### config.mk
export PLATFORM = asap7
export DESIGN_NAME = sl_transmitter_flat
export DESIGN_NICKNAME = d
export VERILOG_FILES = /design/src/rtl/sl_transmitter_if.sv /design/src/rtl/sl_transmitter.sv /design/src/flat_wrapper.sv
export SDC_FILE = /design/constraint.sdc
export NUM_CORES = 1
export LEC_CHECK = 0
export BUFFER_PORTS_ARGS = -buffer_cell BUFx4_ASAP7_75t_R
export CELL_PAD_IN_SITES_DETAIL_PLACEMENT = 1
export CELL_PAD_IN_SITES_GLOBAL_PLACEMENT = 1
export CORE_MARGIN = 0.75
export CORE_UTILIZATION = 35
export CORNER = TC
export DETAILED_ROUTE_END_ITERATION = 12
export GPL_TIMING_DRIVEN = 0
export PLACE_DENSITY_LB_ADDON = 0.1
export SLEW_MARGIN = 20
export SYNTH_ARGS = -nofsm -noshare
export SYNTH_HDL_FRONTEND = slang
export SYNTH_SLANG_ARGS = --single-unit
### constraint.sdc
# times in ps, capacitances in fF
create_clock -name clk -period 750 [get_ports clk]
set_clock_uncertainty 10 [all_clocks]
set_input_delay 150 -clock clk [delete_from_list [all_inputs] [get_ports clk]]
set_output_delay 150 -clock clk [all_outputs]
set_load 2 [all_outputs]
### src/rtl/sl_transmitter_if.sv
// Word handshake between the register side (master) and the SL transmitter (slave).
interface sl_transmitter_if;
    logic [31:0] tx_data;
    logic [5:0]  tx_len;
    logic        tx_bad_parity;
    logic        tx_valid;
    logic        tx_ready;

    modport master (output tx_data, output tx_len, output tx_bad_parity, output tx_valid,
                    input  tx_ready);
    modport slave  (input  tx_data, input  tx_len, input  tx_bad_parity, input  tx_valid,
                    output tx_ready);
endinterface

### src/rtl/sl_transmitter.sv
// SL word transmitter: serialises a word LSB-first on the active-low sl0/sl1 lines,
// followed by an odd-parity symbol and a stop symbol (both lines low).
module sl_transmitter #(
    parameter int LOW_CYCLES  = 16,
    parameter int HIGH_CYCLES = 16,
    parameter int MIN_LEN     = 8,
    parameter int MAX_LEN     = 32
) (
    input  logic               clk,
    input  logic               rst,
    sl_transmitter_if.slave    tx,
    output logic               sl0,
    output logic               sl1,
    output logic               busy,
    output logic               done,
    output logic               len_err
);
    localparam int PH_MAX = (LOW_CYCLES > HIGH_CYCLES) ? LOW_CYCLES : HIGH_CYCLES;
    localparam int CNT_W  = $clog2(PH_MAX);
    localparam logic [CNT_W-1:0] LOW_LAST  = CNT_W'(LOW_CYCLES - 1);
    localparam logic [CNT_W-1:0] HIGH_LAST = CNT_W'(HIGH_CYCLES - 1);

    typedef enum logic [1:0] {
        IDLE     = 2'd0,
        SYM_LOW  = 2'd1,
        SYM_HIGH = 2'd2,
        DONE     = 2'd3
    } state_e;

    // Parity symbol value making the count of ones over data+P odd.
    function automatic logic odd_parity_bit(input logic [31:0] data, input logic [5:0] len);
        logic ones;
        ones = 1'b0;
        for (int i = 0; i < 32; i++) begin
            if (6'(i) < len) begin
                ones = ones ^ data[i];
            end else begin
                ones = ones;
            end
        end
        return ~ones;
    endfunction

    // Line levels {sl0, sl1} while symbol idx is being driven low.
    function automatic logic [1:0] sym_lines(input logic [5:0] idx, input logic [5:0] len,
                                             input logic dbit, input logic par);
        logic [1:0] lines;
        if (idx < len) begin
            lines = {dbit, ~dbit};
        end else if (idx == len) begin
            lines = {par, ~par};
        end else begin
            lines = 2'b00;
        end
        return lines;
    endfunction

    state_e           state_q, state_d;
    logic [CNT_W-1:0] cyc_cnt_q, cyc_cnt_d;
    logic [5:0]       bit_cnt_q, bit_cnt_d;
    logic [5:0]       len_q, len_d;
    logic [31:0]      shift_q, shift_d;
    logic             par_q, par_d;
    logic             sl0_q, sl0_d;
    logic             sl1_q, sl1_d;
    logic             busy_q, busy_d;
    logic             done_q, done_d;
    logic             len_err_q, len_err_d;
    logic             tx_ready_q, tx_ready_d;
    logic             len_bad_s;
    logic [1:0]       lines_s;

    assign len_bad_s = (tx.tx_len < 6'(MIN_LEN)) || (tx.tx_len > 6'(MAX_LEN));

    // Next-state and next-output computation for the symbol sequencer.
    always_comb begin
        state_d    = state_q;
        cyc_cnt_d  = cyc_cnt_q;
        bit_cnt_d  = bit_cnt_q;
        len_d      = len_q;
        shift_d    = shift_q;
        par_d      = par_q;
        sl0_d      = sl0_q;
        sl1_d      = sl1_q;
        busy_d     = busy_q;
        tx_ready_d = tx_ready_q;
        done_d     = 1'b0;
        len_err_d  = 1'b0;
        lines_s    = 2'b11;
        case (state_q)
            IDLE: begin
                tx_ready_d = 1'b1;
                if (tx.tx_valid && tx_ready_q) begin
                    if (len_bad_s) begin
                        len_err_d = 1'b1;
                    end else begin
                        shift_d    = tx.tx_data;
                        len_d      = tx.tx_len;
                        par_d      = odd_parity_bit(tx.tx_data, tx.tx_len) ^ tx.tx_bad_parity;
                        bit_cnt_d  = 6'd0;
                        cyc_cnt_d  = '0;
                        lines_s    = sym_lines(6'd0, tx.tx_len, tx.tx_data[0], par_d);
                        sl0_d      = lines_s[1];
                        sl1_d      = lines_s[0];
                        busy_d     = 1'b1;
                        tx_ready_d = 1'b0;
                        state_d    = SYM_LOW;
                    end
                end else begin
                    state_d = IDLE;
                end
            end
            SYM_LOW: begin
                if (cyc_cnt_q == LOW_LAST) begin
                    cyc_cnt_d = '0;
                    sl0_d     = 1'b1;
                    sl1_d     = 1'b1;
                    state_d   = SYM_HIGH;
                    if (bit_cnt_q < len_q) begin
                        shift_d = {1'b0, shift_q[31:1]};
                    end else begin
                        shift_d = shift_q;
                    end
                end else begin
                    cyc_cnt_d = cyc_cnt_q + CNT_W'(1);
                end
            end
            SYM_HIGH: begin
                if (cyc_cnt_q == HIGH_LAST) begin
                    cyc_cnt_d = '0;
                    if (bit_cnt_q == len_q + 6'd1) begin
                        busy_d  = 1'b0;
                        done_d  = 1'b1;
                        state_d = DONE;
                    end else begin
                        // shift_q[0] already holds the next data bit after the shift in SYM_LOW.
                        bit_cnt_d = bit_cnt_q + 6'd1;
                        lines_s   = sym_lines(bit_cnt_q + 6'd1, len_q, shift_q[0], par_q);
                        sl0_d     = lines_s[1];
                        sl1_d     = lines_s[0];
                        state_d   = SYM_LOW;
                    end
                end else begin
                    cyc_cnt_d = cyc_cnt_q + CNT_W'(1);
                end
            end
            DONE: begin
                tx_ready_d = 1'b1;
                state_d    = IDLE;
            end
            default: begin
                sl0_d      = 1'b1;
                sl1_d      = 1'b1;
                busy_d     = 1'b0;
                tx_ready_d = 1'b1;
                state_d    = IDLE;
            end
        endcase
    end

    // State, counter and registered-output flops with synchronous reset.
    always_ff @(posedge clk) begin
        if (rst) begin
            state_q    <= IDLE;
            cyc_cnt_q  <= '0;
            bit_cnt_q  <= 6'd0;
            len_q      <= 6'd0;
            shift_q    <= 32'd0;
            par_q      <= 1'b0;
            sl0_q      <= 1'b1;
            sl1_q      <= 1'b1;
            busy_q     <= 1'b0;
            done_q     <= 1'b0;
            len_err_q  <= 1'b0;
            tx_ready_q <= 1'b1;
        end else begin
            state_q    <= state_d;
            cyc_cnt_q  <= cyc_cnt_d;
            bit_cnt_q  <= bit_cnt_d;
            len_q      <= len_d;
            shift_q    <= shift_d;
            par_q      <= par_d;
            sl0_q      <= sl0_d;
            sl1_q      <= sl1_d;
            busy_q     <= busy_d;
            done_q     <= done_d;
            len_err_q  <= len_err_d;
            tx_ready_q <= tx_ready_d;
        end
    end

    assign sl0         = sl0_q;
    assign sl1         = sl1_q;
    assign busy        = busy_q;
    assign done        = done_q;
    assign len_err     = len_err_q;
    assign tx.tx_ready = tx_ready_q;
endmodule

### src/flat_wrapper.sv
// flat-port wrapper written by rule: the top's interface ports become plain ports
module sl_transmitter_flat 
#(
    parameter int LOW_CYCLES  = 16,
    parameter int HIGH_CYCLES = 16,
    parameter int MIN_LEN     = 8,
    parameter int MAX_LEN     = 32
)
  (clk, rst, sl0, sl1, busy, done, len_err, tx_tx_data, tx_tx_len, tx_tx_bad_parity, tx_tx_valid, tx_tx_ready);
  sl_transmitter_if tx_i ();
  input  logic clk;
  input  logic rst;
  output logic sl0;
  output logic sl1;
  output logic busy;
  output logic done;
  output logic len_err;
  input wire logic [$bits(tx_i.tx_data)-1:0] tx_tx_data;
  input wire logic [$bits(tx_i.tx_len)-1:0] tx_tx_len;
  input wire logic [$bits(tx_i.tx_bad_parity)-1:0] tx_tx_bad_parity;
  input wire logic [$bits(tx_i.tx_valid)-1:0] tx_tx_valid;
  output wire logic [$bits(tx_i.tx_ready)-1:0] tx_tx_ready;
  assign tx_i.tx_data = tx_tx_data;
  assign tx_i.tx_len = tx_tx_len;
  assign tx_i.tx_bad_parity = tx_tx_bad_parity;
  assign tx_i.tx_valid = tx_tx_valid;
  assign tx_tx_ready = tx_i.tx_ready;
  sl_transmitter #(.LOW_CYCLES(LOW_CYCLES), .HIGH_CYCLES(HIGH_CYCLES), .MIN_LEN(MIN_LEN), .MAX_LEN(MAX_LEN)) u_core (.clk(clk), .rst(rst), .tx(tx_i), .sl0(sl0), .sl1(sl1), .busy(busy), .done(done), .len_err(len_err));
endmodule
==> results.tsv, run 1 <==
stage	metric	value	unit
flow_run	maxCapViolCount	0	
sta	worst_slew_pin_slew	85.7	ps
final_layout	drive_gt1_frac	0.423	
sta	finalCritPeriodShare	0.639	
cts	holdBufCountCts	0	
grt	all_layer_gr_usage	0.0947	
logic_synthesis	fraction_of_synthesized_cell_area_in_xor_and_xnor_cells	0.0932	
cts	clock_pin_slew_reported_for_the_worst_setup_and_hold_paths_after_clock_tree_synthesis	23	ps
logic_synthesis	ys.warnings.count	1	
sta	timing.slew.headroom	0.732	
critical_path	critPathBufInv	2	
final_layout	antenna_cells_inserted	0	
sta	setup-violations-final	0	
detailed_routing	route.final.wire_length	1.61	mm
run_status	outcome	finished, final reports clean	
final_layout	multi_input_comb_area	40.2	um^2
die	core_area	171	um^2
logic_synthesis	mappedNetlistNets	532	
logic_synthesis	postSynthCellCount	490	
critical_path	cp-end-kind	flop	
critical_path	crit_chain	BUFx4, BUFx6f, OR3x1, OA211x2, XOR2x2, XNOR2x2, XNOR2x1, XNOR2x1, XNOR2x1, XNOR2x1, AO211x2, AO221x2	
placement	globalplace.congestion	0.567	
logic_synthesis	ys_seq_area_frac	0.270	
die	die_area	218	um^2
critical_path	cp_data_required_time	790	ps
critical_path	startpoint_type	input port	
cts	tritoncts	built	
critical_path	timing.rr.end	u_core.shift_q[27]$_SDFFE_PP0P_	
critical_path	crit_arrival	519	ps
final_layout	flow.area_growth_from_synthesis	16.7	%
power	power_leakage	62.1	nW
cts	ctsResizeCount	0	
sta	setup_total_negative_slack	0	ps
critical_path	crit_slowest_cell	OA211x2_ASAP7_75t_R	
critical_path	setup.reg_to_reg.worst_slack	321	ps
min_path	worstHoldStart	u_core.shift_q[13]$_SDFFE_PP0P_	
logic_synthesis	syn-cell-area	61.5	um^2
placement	dpl_hpwl	1.27	mm
detailed_routing	ant_nets	0	
detailed_routing	drt_drc_violations_left	0	
final_layout	fillCellCount	1096	
logic_synthesis	synthSimpleGateAreaFrac	0.219	
critical_path	timing.reg2reg.worst_path_depth	12	
logic_synthesis	postSynth.topFlopCell	DFFHQNx1_ASAP7_75t_R	
detailed_routing	routed_via_density	7.32	
critical_path	cpLargestDelayFamily	XOR/XNOR gates	
logic_synthesis	synth.lib_cells_used.distinct	36	
logic_synthesis	ys_ff_latch	57	
final_layout	finalNetCount	586	
detailed_routing	detail_route.wl_per_cell	2.49	um
grt	grt_start_max_net_pins	12	
detailed_routing	wl_m2	682	um
cts	clock_sinks	57	
cts	worstSkewPairLatency	63	ps
final_layout	fin_util	0.419	
grt	grt_first_pass_wirelength	2.49	mm
cts	cts-root-to-sink-buffers	2	
critical_path	cp_max_fo	10	
logic_synthesis	asyncSetResetFlopFracSynth	0	
detailed_routing	routed-wl-m3	821	um
sta	fmax	2090	MHz
logic_synthesis	synth-compound-area-share	0.327	
critical_path	timing.critical_path.slowest_cell_delay	48	ps
final_layout	most_common_cell_after_layout_fill_and_taps_aside	DFFHQNx1_ASAP7_75t_R	
min_path	holdPathEnd	u_core.shift_q[13]$_SDFFE_PP0P_	
logic_synthesis	syn_area_per_cell	0.125	um^2
detailed_routing	drt_iter0_markers	105	
die	die-width	14.8	um
detailed_routing	detailedRoute.firstPassIterationCount	3	
sta	final_number_of_hold_violating_endpoints	0	
placement	port-buffer-count	43	
cts	htree_levels	3	
final_layout	most-common-layout-cells	DFFHQNx1_ASAP7_75t_R (57), BUFx4_ASAP7_75t_R (52), NAND2x1_ASAP7_75t_R (51), OA211x2_ASAP7_75t_R (46), INVx1_ASAP7_75t_R (43)	
sta	finalMaxSlewViolations	0	
die	row_count	48	
grt	global_route.overflow_total	0	
cts	tritoncts.num_buffers	9	
min_path	min_path_cells	1	
die	top_level_ports	48	
logic_synthesis	synth_fa_ha_area_frac	0.0149	
power	irDropWorstVdd	1740	uV
grt	grt_pass1_vias	4595	
die	initial_utilization	0.359	
cts	cts-root-buf	BUFx4_ASAP7_75t_R	
critical_path	critical_path_class	input port to flop	
final_layout	sequential_cell_area	16.6	um^2
critical_path	timing.rr.start	u_core.len_q[0]$_SDFFE_PP0P_	
detailed_routing	via_count	4722	
cts	post_cts.repair.setup_buffers	0	
detailed_routing	wl_m4	74	um
min_path	hold_path_class	flop to flop	
die	die_h	14.8	um
power	pwr_density_cell	7270	nW/um^2
critical_path	most_prevalent_standard_cell_on_the_critical_path	XNOR2x1_ASAP7_75t_R	
sta	timing.final.crit_period	479	ps
logic_synthesis	main_combinational_cell_family_by_area_after_synthesis	compound AO/OA/AOI/OAI gates	
sta	grt_setup_unrepaired	no	
[logic make-up after synthesis]
| group | count (synthesis) |
|---|---|
| compound gates | 164 |
| simple gates | 149 |
| buf+inv | 78 |
| flops | 57 |
| xor+xnor | 35 |
| fa+ha+maj | 7 |
[per-layer routing]
layer / track usage / up-vias / share of wire
M1: - / 1831 / -
M3: 0.197 / 164 / 0.51
M5: 0.0219 / 0 / 0.017
M4: 0.0251 / 28 / 0.046
M7: 0 / - / 0
M6: 0 / 0 / 0
M2: 0.213 / 2699 / 0.42
[cell usage after synthesis (6+ instances only)]
cell                  number  area, um^2
XNOR2x2_ASAP7_75t_R       11        1.76
AO21x1_ASAP7_75t_R        35        3.06
XNOR2x1_ASAP7_75t_R        8        1.40
NAND2x1_ASAP7_75t_R       51        4.46
AOI211x1_ASAP7_75t_R      31        5.42
AND3x1_ASAP7_75t_R        17        1.49
OR2x2_ASAP7_75t_R          9       0.787
INVx1_ASAP7_75t_R         43        1.88
NOR2x1_ASAP7_75t_R        16        1.40
AND4x1_ASAP7_75t_R         6       0.612
OAI21x1_ASAP7_75t_R        9        1.05
AOI21x1_ASAP7_75t_R        6       0.700
XOR2x2_ASAP7_75t_R        16        2.57
OA211x2_ASAP7_75t_R       46        5.37
MAJx2_ASAP7_75t_R          7       0.919
AND2x2_ASAP7_75t_R        22        1.92
OR3x1_ASAP7_75t_R         17        1.49
OA21x2_ASAP7_75t_R        24        2.45
OR4x1_ASAP7_75t_R          6       0.612
DFFHQNx1_ASAP7_75t_R      57        16.6
BUFx2_ASAP7_75t_R         29        2.11
[worst max-delay path by stage]
stage,start,to,slack [ps],depth (start not counted)
after CTS,tx_tx_len[5],u_core.sl0$_SDFFE_PP1P_,272,12
after global placement,tx_tx_len[5],u_core.sl0$_SDFFE_PP1P_,198,12
after detailed placement,tx_tx_len[5],u_core.sl0$_SDFFE_PP1P_,199,12
after global routing,tx_tx_len[5],u_core.sl0$_SDFFE_PP1P_,265,12
after floorplan,tx_tx_len[0],u_core.sl0$_SDFFE_PP1P_,248,12
final,tx_tx_len[5],u_core.sl0$_SDFFE_PP1P_,271,12
[sequential cells by signal, indices dropped and copies added, names as in the netlist]
name and count:
u_core.shift_q 32, u_core.busy 1, u_core.sl1 1, u_core.tx.tx_ready 1
u_core.par_q 1, u_core.bit_cnt_q 6, u_core.len_q 6, u_core.len_err 1
u_core.cyc_cnt_q 4, u_core.state_q 2, u_core.done 1, u_core.sl0 1
[area by class of cell]
class | count | area share
Inverter | 43 | 0.0262
Timing Repair Buffer | 43 | 0.0612
Sequential cell | 57 | 0.232
Buffer | 35 | 0.0392
Multi-Input combinational cell | 355 | 0.560
Clock inverter | 1 | 0.00142
Tap cell | 96 | 0.0390
Clock buffer | 15 | 0.0416
[through the flow]
step	hold WS (ps)	cells	power [mW]	setup WS [ps]	instance area [um^2]
6_report	47.4	645	0.522	271	71.8
5_1_grt	48.8	645	0.541	265	71.8
4_1_cts	47.7	645	0.524	272	71.8
3_5_place_dp	47.0	629	0.404	199	68.7
3_3_place_gp	47.0	629	0.402	198	68.7
2_1_floorplan	45.4	490	0.361	248	61.5
[worst reg2reg max path: cells and delay by family (launching register included)]
kind / cells / stage delay [ps]
and+or+nand+nor: 1 / 30
AOI/OAI and AO/OA: 3 / 93
adders and majority gates: 5 / 128
buffers and inverters: 3 / 91
DFF: 1 / 64
[power by group]
part           switching, mW  internal, mW  total [mW]
clock network         0.0391        0.0831       0.122
registers             0.0176         0.136       0.153
logic                  0.133         0.114       0.246
Note: power is estimated with default switching activity, not from simulation.
==> run 2: changes to the inputs <==
==> constraint.sdc (replaced) <==
# times in ps, capacitances in fF
create_clock -name clk -period 390 [get_ports clk]
set_clock_uncertainty 10 [all_clocks]
set_input_delay 78 -clock clk [delete_from_list [all_inputs] [get_ports clk]]
set_output_delay 78 -clock clk [all_outputs]
set_load 2 [all_outputs]
==> run 2 against run 1 <==
Setup slack worse by 270 ps; non-clock buffer count up 6; total power up 79%; sequential power up 93%; critical path depth unchanged; first-iteration DRC count down 7.6%; utilization up 0.14 points; hold slack worse by 0.88 ps; sequential cell count unchanged; cell area up 0.32%; critical endpoint unchanged.
==> results.tsv, run 2 (synthesized netlist as in run 1, its figures left out) <==
stage	metric	value	unit	change
run_status	outcome	finished, final reports clean		
critical_path	cp_max_fo	7		-3
grt	global_route.overflow_total	0		unchanged
detailed_routing	via_count	4718		-0.085%
sta	finalMaxSlewViolations	0		unchanged
critical_path	timing.rr.start	u_core.bit_cnt_q[1]$_SDFFE_PP0P_		
critical_path	timing.critical_path.slowest_cell_delay	50	ps	+2 ps
min_path	hold_path_class	input port to flop		
detailed_routing	detailedRoute.firstPassIterationCount	3		unchanged
critical_path	crit_arrival	425	ps	-94 ps
min_path	worstHoldStart	tx_tx_len[0]		
detailed_routing	route.final.wire_length	1.57	mm	-2.2%
power	part_of_the_power_in_registers	0.316		+0.022
final_layout	drive_gt1_frac	0.445		+0.0225
sta	worst_slew_pin_slew	90.1	ps	+4.41 ps
power	p_int	0.575	mW	+73%
cts	tritoncts	built		
power	swShare	0.384		+0.0213
final_layout	finalNetCount	592		+1.0%
grt	grt_start_max_net_pins	11		-1
sta	setup-violations-final	0		unchanged
power	share_clk_of_total_power	0.167		-0.067
placement	dpl_hpwl	1.23	mm	-3.0%
detailed_routing	drt_drc_violations_left	0		unchanged
sta	finalCritPeriodShare	0.990		
cts	worstSkewPairLatency	62	ps	about the same
die	row_count	48		unchanged
power	power_leakage	63.2	nW	+1.7%
power	irDropWorstVdd	3330	uV	+92%
critical_path	crit_chain	BUFx4, OR4x1, OR2x2, AO32x1, XNOR2x1, XNOR2x1, XNOR2x1, XNOR2x1, XNOR2x1, XNOR2x1, AO211x2, AO221x2		
sta	final_number_of_hold_violating_endpoints	0		unchanged
die	die-width	14.8	um	unchanged
die	die_h	14.8	um	unchanged
power	pwr_density_cell	13000	nW/um^2	+78%
final_layout	design_area	72.0	um^2	+0.32%
die	top_level_ports	48		unchanged
power	power.net_switching	0.358	mW	+89%
final_layout	top_regs	u_core.shift_q (32), u_core.bit_cnt_q (6), u_core.len_q (6)		
critical_path	worstSetupStartpoint	tx_tx_len[2]		
grt	grt_pass1_vias	4576		-0.41%
final_layout	largest_register_ff_count	32		unchanged
detailed_routing	detail_route.wl_per_cell	2.41	um	-3.1%
cts	htree_levels	3		unchanged
cts	tritoncts.num_buffers	9		unchanged
cts	cts-root-to-sink-buffers	2		unchanged
placement	globalplace.congestion	0.556		-1.8%
cts	clock_sinks	57		unchanged
sta	timing.slew.headroom	0.718		-0.0138
grt	grt_first_pass_wirelength	2.40	mm	-3.3%
final_layout	most-common-layout-cells	DFFHQNx1_ASAP7_75t_R (57), BUFx4_ASAP7_75t_R (51), NAND2x1_ASAP7_75t_R (49), OA211x2_ASAP7_75t_R (46), INVx1_ASAP7_75t_R (38)		
critical_path	critical_path_class	input port to flop		
detailed_routing	routed_via_density	7.25		-1.0%
detailed_routing	ant_nets	0		unchanged
sta	grt_setup_unrepaired	yes		
final_layout	antenna_cells_inserted	0		unchanged
final_layout	flow.area_growth_from_synthesis	17.1	%	
power	power_frac_comb	0.517		+0.045
cts	cts-root-buf	BUFx4_ASAP7_75t_R		
sta	fmax	2590	MHz	
critical_path	crit_slowest_cell	OR4x1_ASAP7_75t_R		
placement	postPlaceCellArea	69.0	um^2	+0.53%
cts	holdBufCountCts	0		unchanged
sta	timing.final.crit_period	386	ps	
final_layout	regMostFlops	u_core.shift_q		
die	die_area	218	um^2	unchanged
sta	worst_hold_slack	46.5	ps	-0.880 ps
cts	clock_pin_slew_reported_for_the_worst_setup_and_hold_paths_after_clock_tree_synthesis	20	ps	-3 ps
grt	all_layer_gr_usage	0.0913		-0.00340
detailed_routing	drt_iter0_markers	97		-7.6%
die	initial_utilization	0.359		unchanged
critical_path	cp_data_required_time	429	ps	-361 ps
critical_path	cp-end-kind	flop		
final_layout	most_common_cell_after_layout_fill_and_taps_aside	DFFHQNx1_ASAP7_75t_R		
placement	port-buffer-count	43		unchanged
flow_run	maxCapViolCount	0		unchanged
critical_path	startpoint_type	input port		
die	core_area	171	um^2	unchanged
critical_path	most_prevalent_standard_cell_on_the_critical_path	XNOR2x1_ASAP7_75t_R		
## run 2: cell count changes in the layout (fill, tap and decap cells not counted), moves of 3 or more
cell and delta:
BUFx3_ASAP7_75t_R +8, BUFx2_ASAP7_75t_R -6, INVx1_ASAP7_75t_R -5, INVx3_ASAP7_75t_R +3, INVx2_ASAP7_75t_R +5, BUFx24_ASAP7_75t_R -3
## run 2: power groups by stage
| stage | combinational [mW] | clock, mW | sequential, mW |
|---|---|---|---|
| floorplan | 0.399 | 0 | 0.297 |
| global placement | 0.470 | 0 | 0.303 |
| detailed placement | 0.473 | 0 | 0.303 |
| CTS | 0.478 | 0.158 | 0.295 |
| global route | 0.504 | 0.164 | 0.299 |
| finish | 0.482 | 0.156 | 0.295 |
## run 2: path summary, 6_finish.rpt
path                                          end  slack, ps  depth (start not counted)
setup / recovery          u_core.sl0$_SDFFE_PP1P_          4                         12
hold / removal       u_core.len_q[0]$_SDFFE_PP0P_         47                          2
setup reg to reg          u_core.sl0$_SDFFE_PP1P_          8                         12
hold reg to reg   u_core.shift_q[20]$_SDFFE_PP0P_         47                          1
## run 2: worst max-delay path, delay by kind of cell
kind,cells,cell delay [ps]
XOR/XNOR,6,150
buffers and inverters,1,28
AND/OR/NAND/NOR,2,78
AO/OA/AOI/OAI,3,88
## run 2: per-layer routing
layer  wire [um]  GRT usage
M2           645      0.198
M3           809      0.198
M6             0          0
M4            82     0.0231
M7             0          0
M5            33     0.0206
## run 2: stage by stage
step | TNS (ps) | instances | setup WS, ps | power [mW] | utilization
3_5_place_dp | -1417 | 629 | -94.1 | 0.776 | 0.403
5_1_grt | -5.70 | 651 | -2.00 | 0.967 | 0.420
2_1_floorplan | -53.0 | 490 | -36.1 | 0.696 | -
4_1_cts | 0 | 648 | 1.38 | 0.932 | 0.417
3_3_place_gp | -1401 | 629 | -92.4 | 0.773 | 0.403
6_report | 0 | 651 | 3.96 | 0.933 | 0.420
## run 2: timing repair
action                     CTS  global route
setup endpoints to repair   34            31
gates resized for setup     10             8
pin swaps                   10             9
gates cloned                 0             0
setup buffers                3             4
## run 2: area by class of cell
cell class | instances | area [um^2]
buffer | 34 | 3.32
fill | 1067 | 99.5
tap | 96 | 2.80
multi-input combinational | 355 | 40.3
sequential | 57 | 16.6
clock inverter | 3 | 0.219
timing repair buffer | 50 | 5.02
inverter | 43 | 1.95
clock buffer | 13 | 1.75
==> run 3: changes to the inputs <==
--- a/config.mk
+++ b/config.mk
@@ -14,6 +14,7 @@
 export DETAILED_ROUTE_END_ITERATION = 12
 export GPL_TIMING_DRIVEN = 0
 export PLACE_DENSITY_LB_ADDON = 0.1
+export SETUP_SLACK_MARGIN = 10.0
 export SLEW_MARGIN = 20
 export SYNTH_ARGS = -nofsm -noshare
 export SYNTH_HDL_FRONTEND = slang
==> constraint.sdc (replaced) <==
# times in ps, capacitances in fF
create_clock -name clk -period 400 [get_ports clk]
set_clock_uncertainty 10 [all_clocks]
set_input_delay 80 -clock clk [delete_from_list [all_inputs] [get_ports clk]]
set_output_delay 80 -clock clk [all_outputs]
set_load 2 [all_outputs]
==> run 3 against run 2 <==
Final cell count fell by 0.15%; critical path depth did not move; critical endpoint unchanged; critical path type unchanged; sequential cell count stayed put; largest power group unchanged; largest cell class unchanged; register-to-register slack improved by 7 ps; count of clock-buffer cells in the layout grew 1; routed wire length is 1.7% higher; total power is 0.76% higher; sequential share of layout area is 0.073 points lower; first-iteration DRC count shrank 10%.
==> results.tsv, run 3 (synthesized netlist as in run 1, its figures left out) <==
stage	metric	value	unit	change
final_layout	finalNetCount	591		-0.17%
flow_run	maxCapViolCount	0		unchanged
grt	grt_pass1_vias	4627		+1.1%
sta	timing.slew.headroom	0.751		+0.0327
placement	postPlaceCellArea	69.1	um^2	about the same
final_layout	fillCellCount	1071		+0.37%
sta	setup-violations-final	0		unchanged
detailed_routing	detail_route.wl_per_cell	2.46	um	+1.9%
sta	finalMaxSlewViolations	0		unchanged
cts	tritoncts.num_buffers	9		unchanged
detailed_routing	detailedRoute.firstPassIterationCount	4		+1
detailed_routing	routed_via_density	7.28		+0.45%
final_layout	flow.area_growth_from_synthesis	17.6	%	
sta	final_number_of_hold_violating_endpoints	0		unchanged
power	pwr_density_cell	13000	nW/um^2	+0.35%
final_layout	drive_gt1_frac	0.446		+0.000803
grt	global_route.overflow_total	0		unchanged
cts	worstSkewPairLatency	64	ps	about the same
critical_path	cp_max_fo	10		+3
final_layout	regMostFlops	u_core.shift_q		
die	core_area	171	um^2	unchanged
detailed_routing	route.final.wire_length	1.60	mm	+1.7%
power	irDropWorstVdd	3400	uV	+1.9%
cts	cts-root-buf	BUFx4_ASAP7_75t_R		
critical_path	crit_arrival	430	ps	+5 ps
die	die_h	14.8	um	unchanged
die	top_level_ports	48		unchanged
placement	place_inst	629		unchanged
grt	grt_start_max_net_pins	11		unchanged
cts	htree_levels	3		unchanged
sta	finalCritPeriodShare	0.976		
power	power_leakage	63.4	nW	+0.31%
die	die_area	218	um^2	unchanged
cts	clock_pin_slew_reported_for_the_worst_setup_and_hold_paths_after_clock_tree_synthesis	21	ps	about the same
critical_path	cp-end-kind	flop		
final_layout	most_common_cell_after_layout_fill_and_taps_aside	DFFHQNx1_ASAP7_75t_R		
sta	grt_setup_unrepaired	yes		
cts	cts-root-to-sink-buffers	2		unchanged
sta	timing.final.crit_period	391	ps	
critical_path	cp_data_required_time	440	ps	+10 ps
final_layout	design_area	72.3	um^2	+0.41%
min_path	hold_path_class	input port to flop		
critical_path	setup.reg_to_reg.worst_slack	14	ps	+7 ps
die	initial_utilization	0.359		unchanged
final_layout	largest_register_ff_count	32		unchanged
grt	all_layer_gr_usage	0.0935		+0.00215
critical_path	critical_path_class	input port to flop		
cts	clock_sinks	57		unchanged
cts	holdBufCountCts	0		unchanged
die	row_count	48		unchanged
final_layout	post_layout_nonfiller_instances	650		-0.15%
placement	port-buffer-count	43		unchanged
placement	dpl_hpwl	1.26	mm	+2.0%
run_status	outcome	finished, final reports clean		
final_layout	antenna_cells_inserted	0		unchanged
placement	globalplace.congestion	0.552		-0.81%
cts	tritoncts	built		
final_layout	top_regs	u_core.shift_q (32), u_core.bit_cnt_q (6), u_core.len_q (6)		
detailed_routing	drt_drc_violations_left	0		unchanged
sta	fmax	2560	MHz	
sta	worst_hold_slack	45.7	ps	-0.838 ps
die	die-width	14.8	um	unchanged
detailed_routing	drt_iter0_markers	87		-10%
sta	worst_slew_pin_slew	79.6	ps	-10.5 ps
detailed_routing	ant_nets	0		unchanged
grt	grt_first_pass_wirelength	2.46	mm	+2.4%
critical_path	startpoint_type	input port		
detailed_routing	via_count	4732		+0.30%
final_layout	most-common-layout-cells	DFFHQNx1_ASAP7_75t_R (56), BUFx4_ASAP7_75t_R (51), NAND2x1_ASAP7_75t_R (48), OA211x2_ASAP7_75t_R (46), INVx1_ASAP7_75t_R (39)		
==> run 3: cell count changes in the layout (fill, tap and decap cells not counted), sizes merged <==
cell	previous run	this run
INV	46	45
==> run 3: report_power, final <==
group | switching, mW | internal [mW] | total [mW]
Combinational | 0.253 | 0.225 | 0.478
Clock | 0.0687 | 0.107 | 0.176
Sequential | 0.0315 | 0.255 | 0.287
==> run 3: routing by layer <==
metal	wire length, um	GRT usage	up-vias
M7	0	0	-
M6	0	0	0
M5	33	0.0229	0
M4	83	0.0218	35
M3	825	0.201	174
M2	656	0.205	2684
M1	-	-	1839
==> run 3: through the flow <==
stage | utilization | power [mW] | setup WS [ps] | TNS (ps)
final | 0.422 | 0.940 | 9.41 | 0
after detailed placement | 0.403 | 0.758 | -85.5 | -1029
after global routing | 0.422 | 0.974 | 5.84 | 0
after global placement | 0.403 | 0.754 | -83.3 | -1041
after floorplan | - | 0.679 | -28.1 | -37.0
after CTS | 0.419 | 0.934 | 10.3 | 0
==> run 3: final cells by class <==
cell class | instances | area [um^2] | area share
Tap cell | 96 | 2.80 | 0.0387
Clock buffer | 14 | 2.14 | 0.0296
Clock inverter | 2 | 0.146 | 0.00202
Buffer | 35 | 3.30 | 0.0456
Multi-Input combinational cell | 355 | 40.5 | 0.560
Sequential cell | 57 | 16.6 | 0.230
Inverter | 43 | 1.94 | 0.0268
Timing Repair Buffer | 48 | 4.87 | 0.0674
==> run 3: timing repair <==
item | CTS | global route
setup buffers | 3 | 2
gates resized for setup | 12 | 7
endpoints found under the setup margin | 33 | 31
pin swaps | 14 | 2
==> run 3: worst max-delay path, cell delays in order <==
cell and delay [ps]:
BUFx4_ASAP7_75t_R 27, BUFx3_ASAP7_75t_R 28, AND3x1_ASAP7_75t_R 26, AO21x1_ASAP7_75t_R 23, OA211x2_ASAP7_75t_R 37, XOR2x2_ASAP7_75t_R 34
XNOR2x2_ASAP7_75t_R 35, XNOR2x2_ASAP7_75t_R 30, XNOR2x1_ASAP7_75t_R 24, XNOR2x1_ASAP7_75t_R 26, AO211x2_ASAP7_75t_R 30, AO221x2_ASAP7_75t_R 28
==> run 3: worst paths after layout <==
path / from / endpoint / depth (start not counted)
worst min register to register: u_core.shift_q[9]$_SDFFE_PP0P_ / u_core.shift_q[9]$_SDFFE_PP0P_ / 1
worst max-delay path: tx_tx_len[2] / u_core.sl0$_SDFFE_PP1P_ / 12
worst max register to register: u_core.bit_cnt_q[1]$_SDFFE_PP0P_ / u_core.sl0$_SDFFE_PP1P_ / 12
worst min-delay path: tx_tx_len[0] / u_core.len_q[0]$_SDFFE_PP0P_ / 2
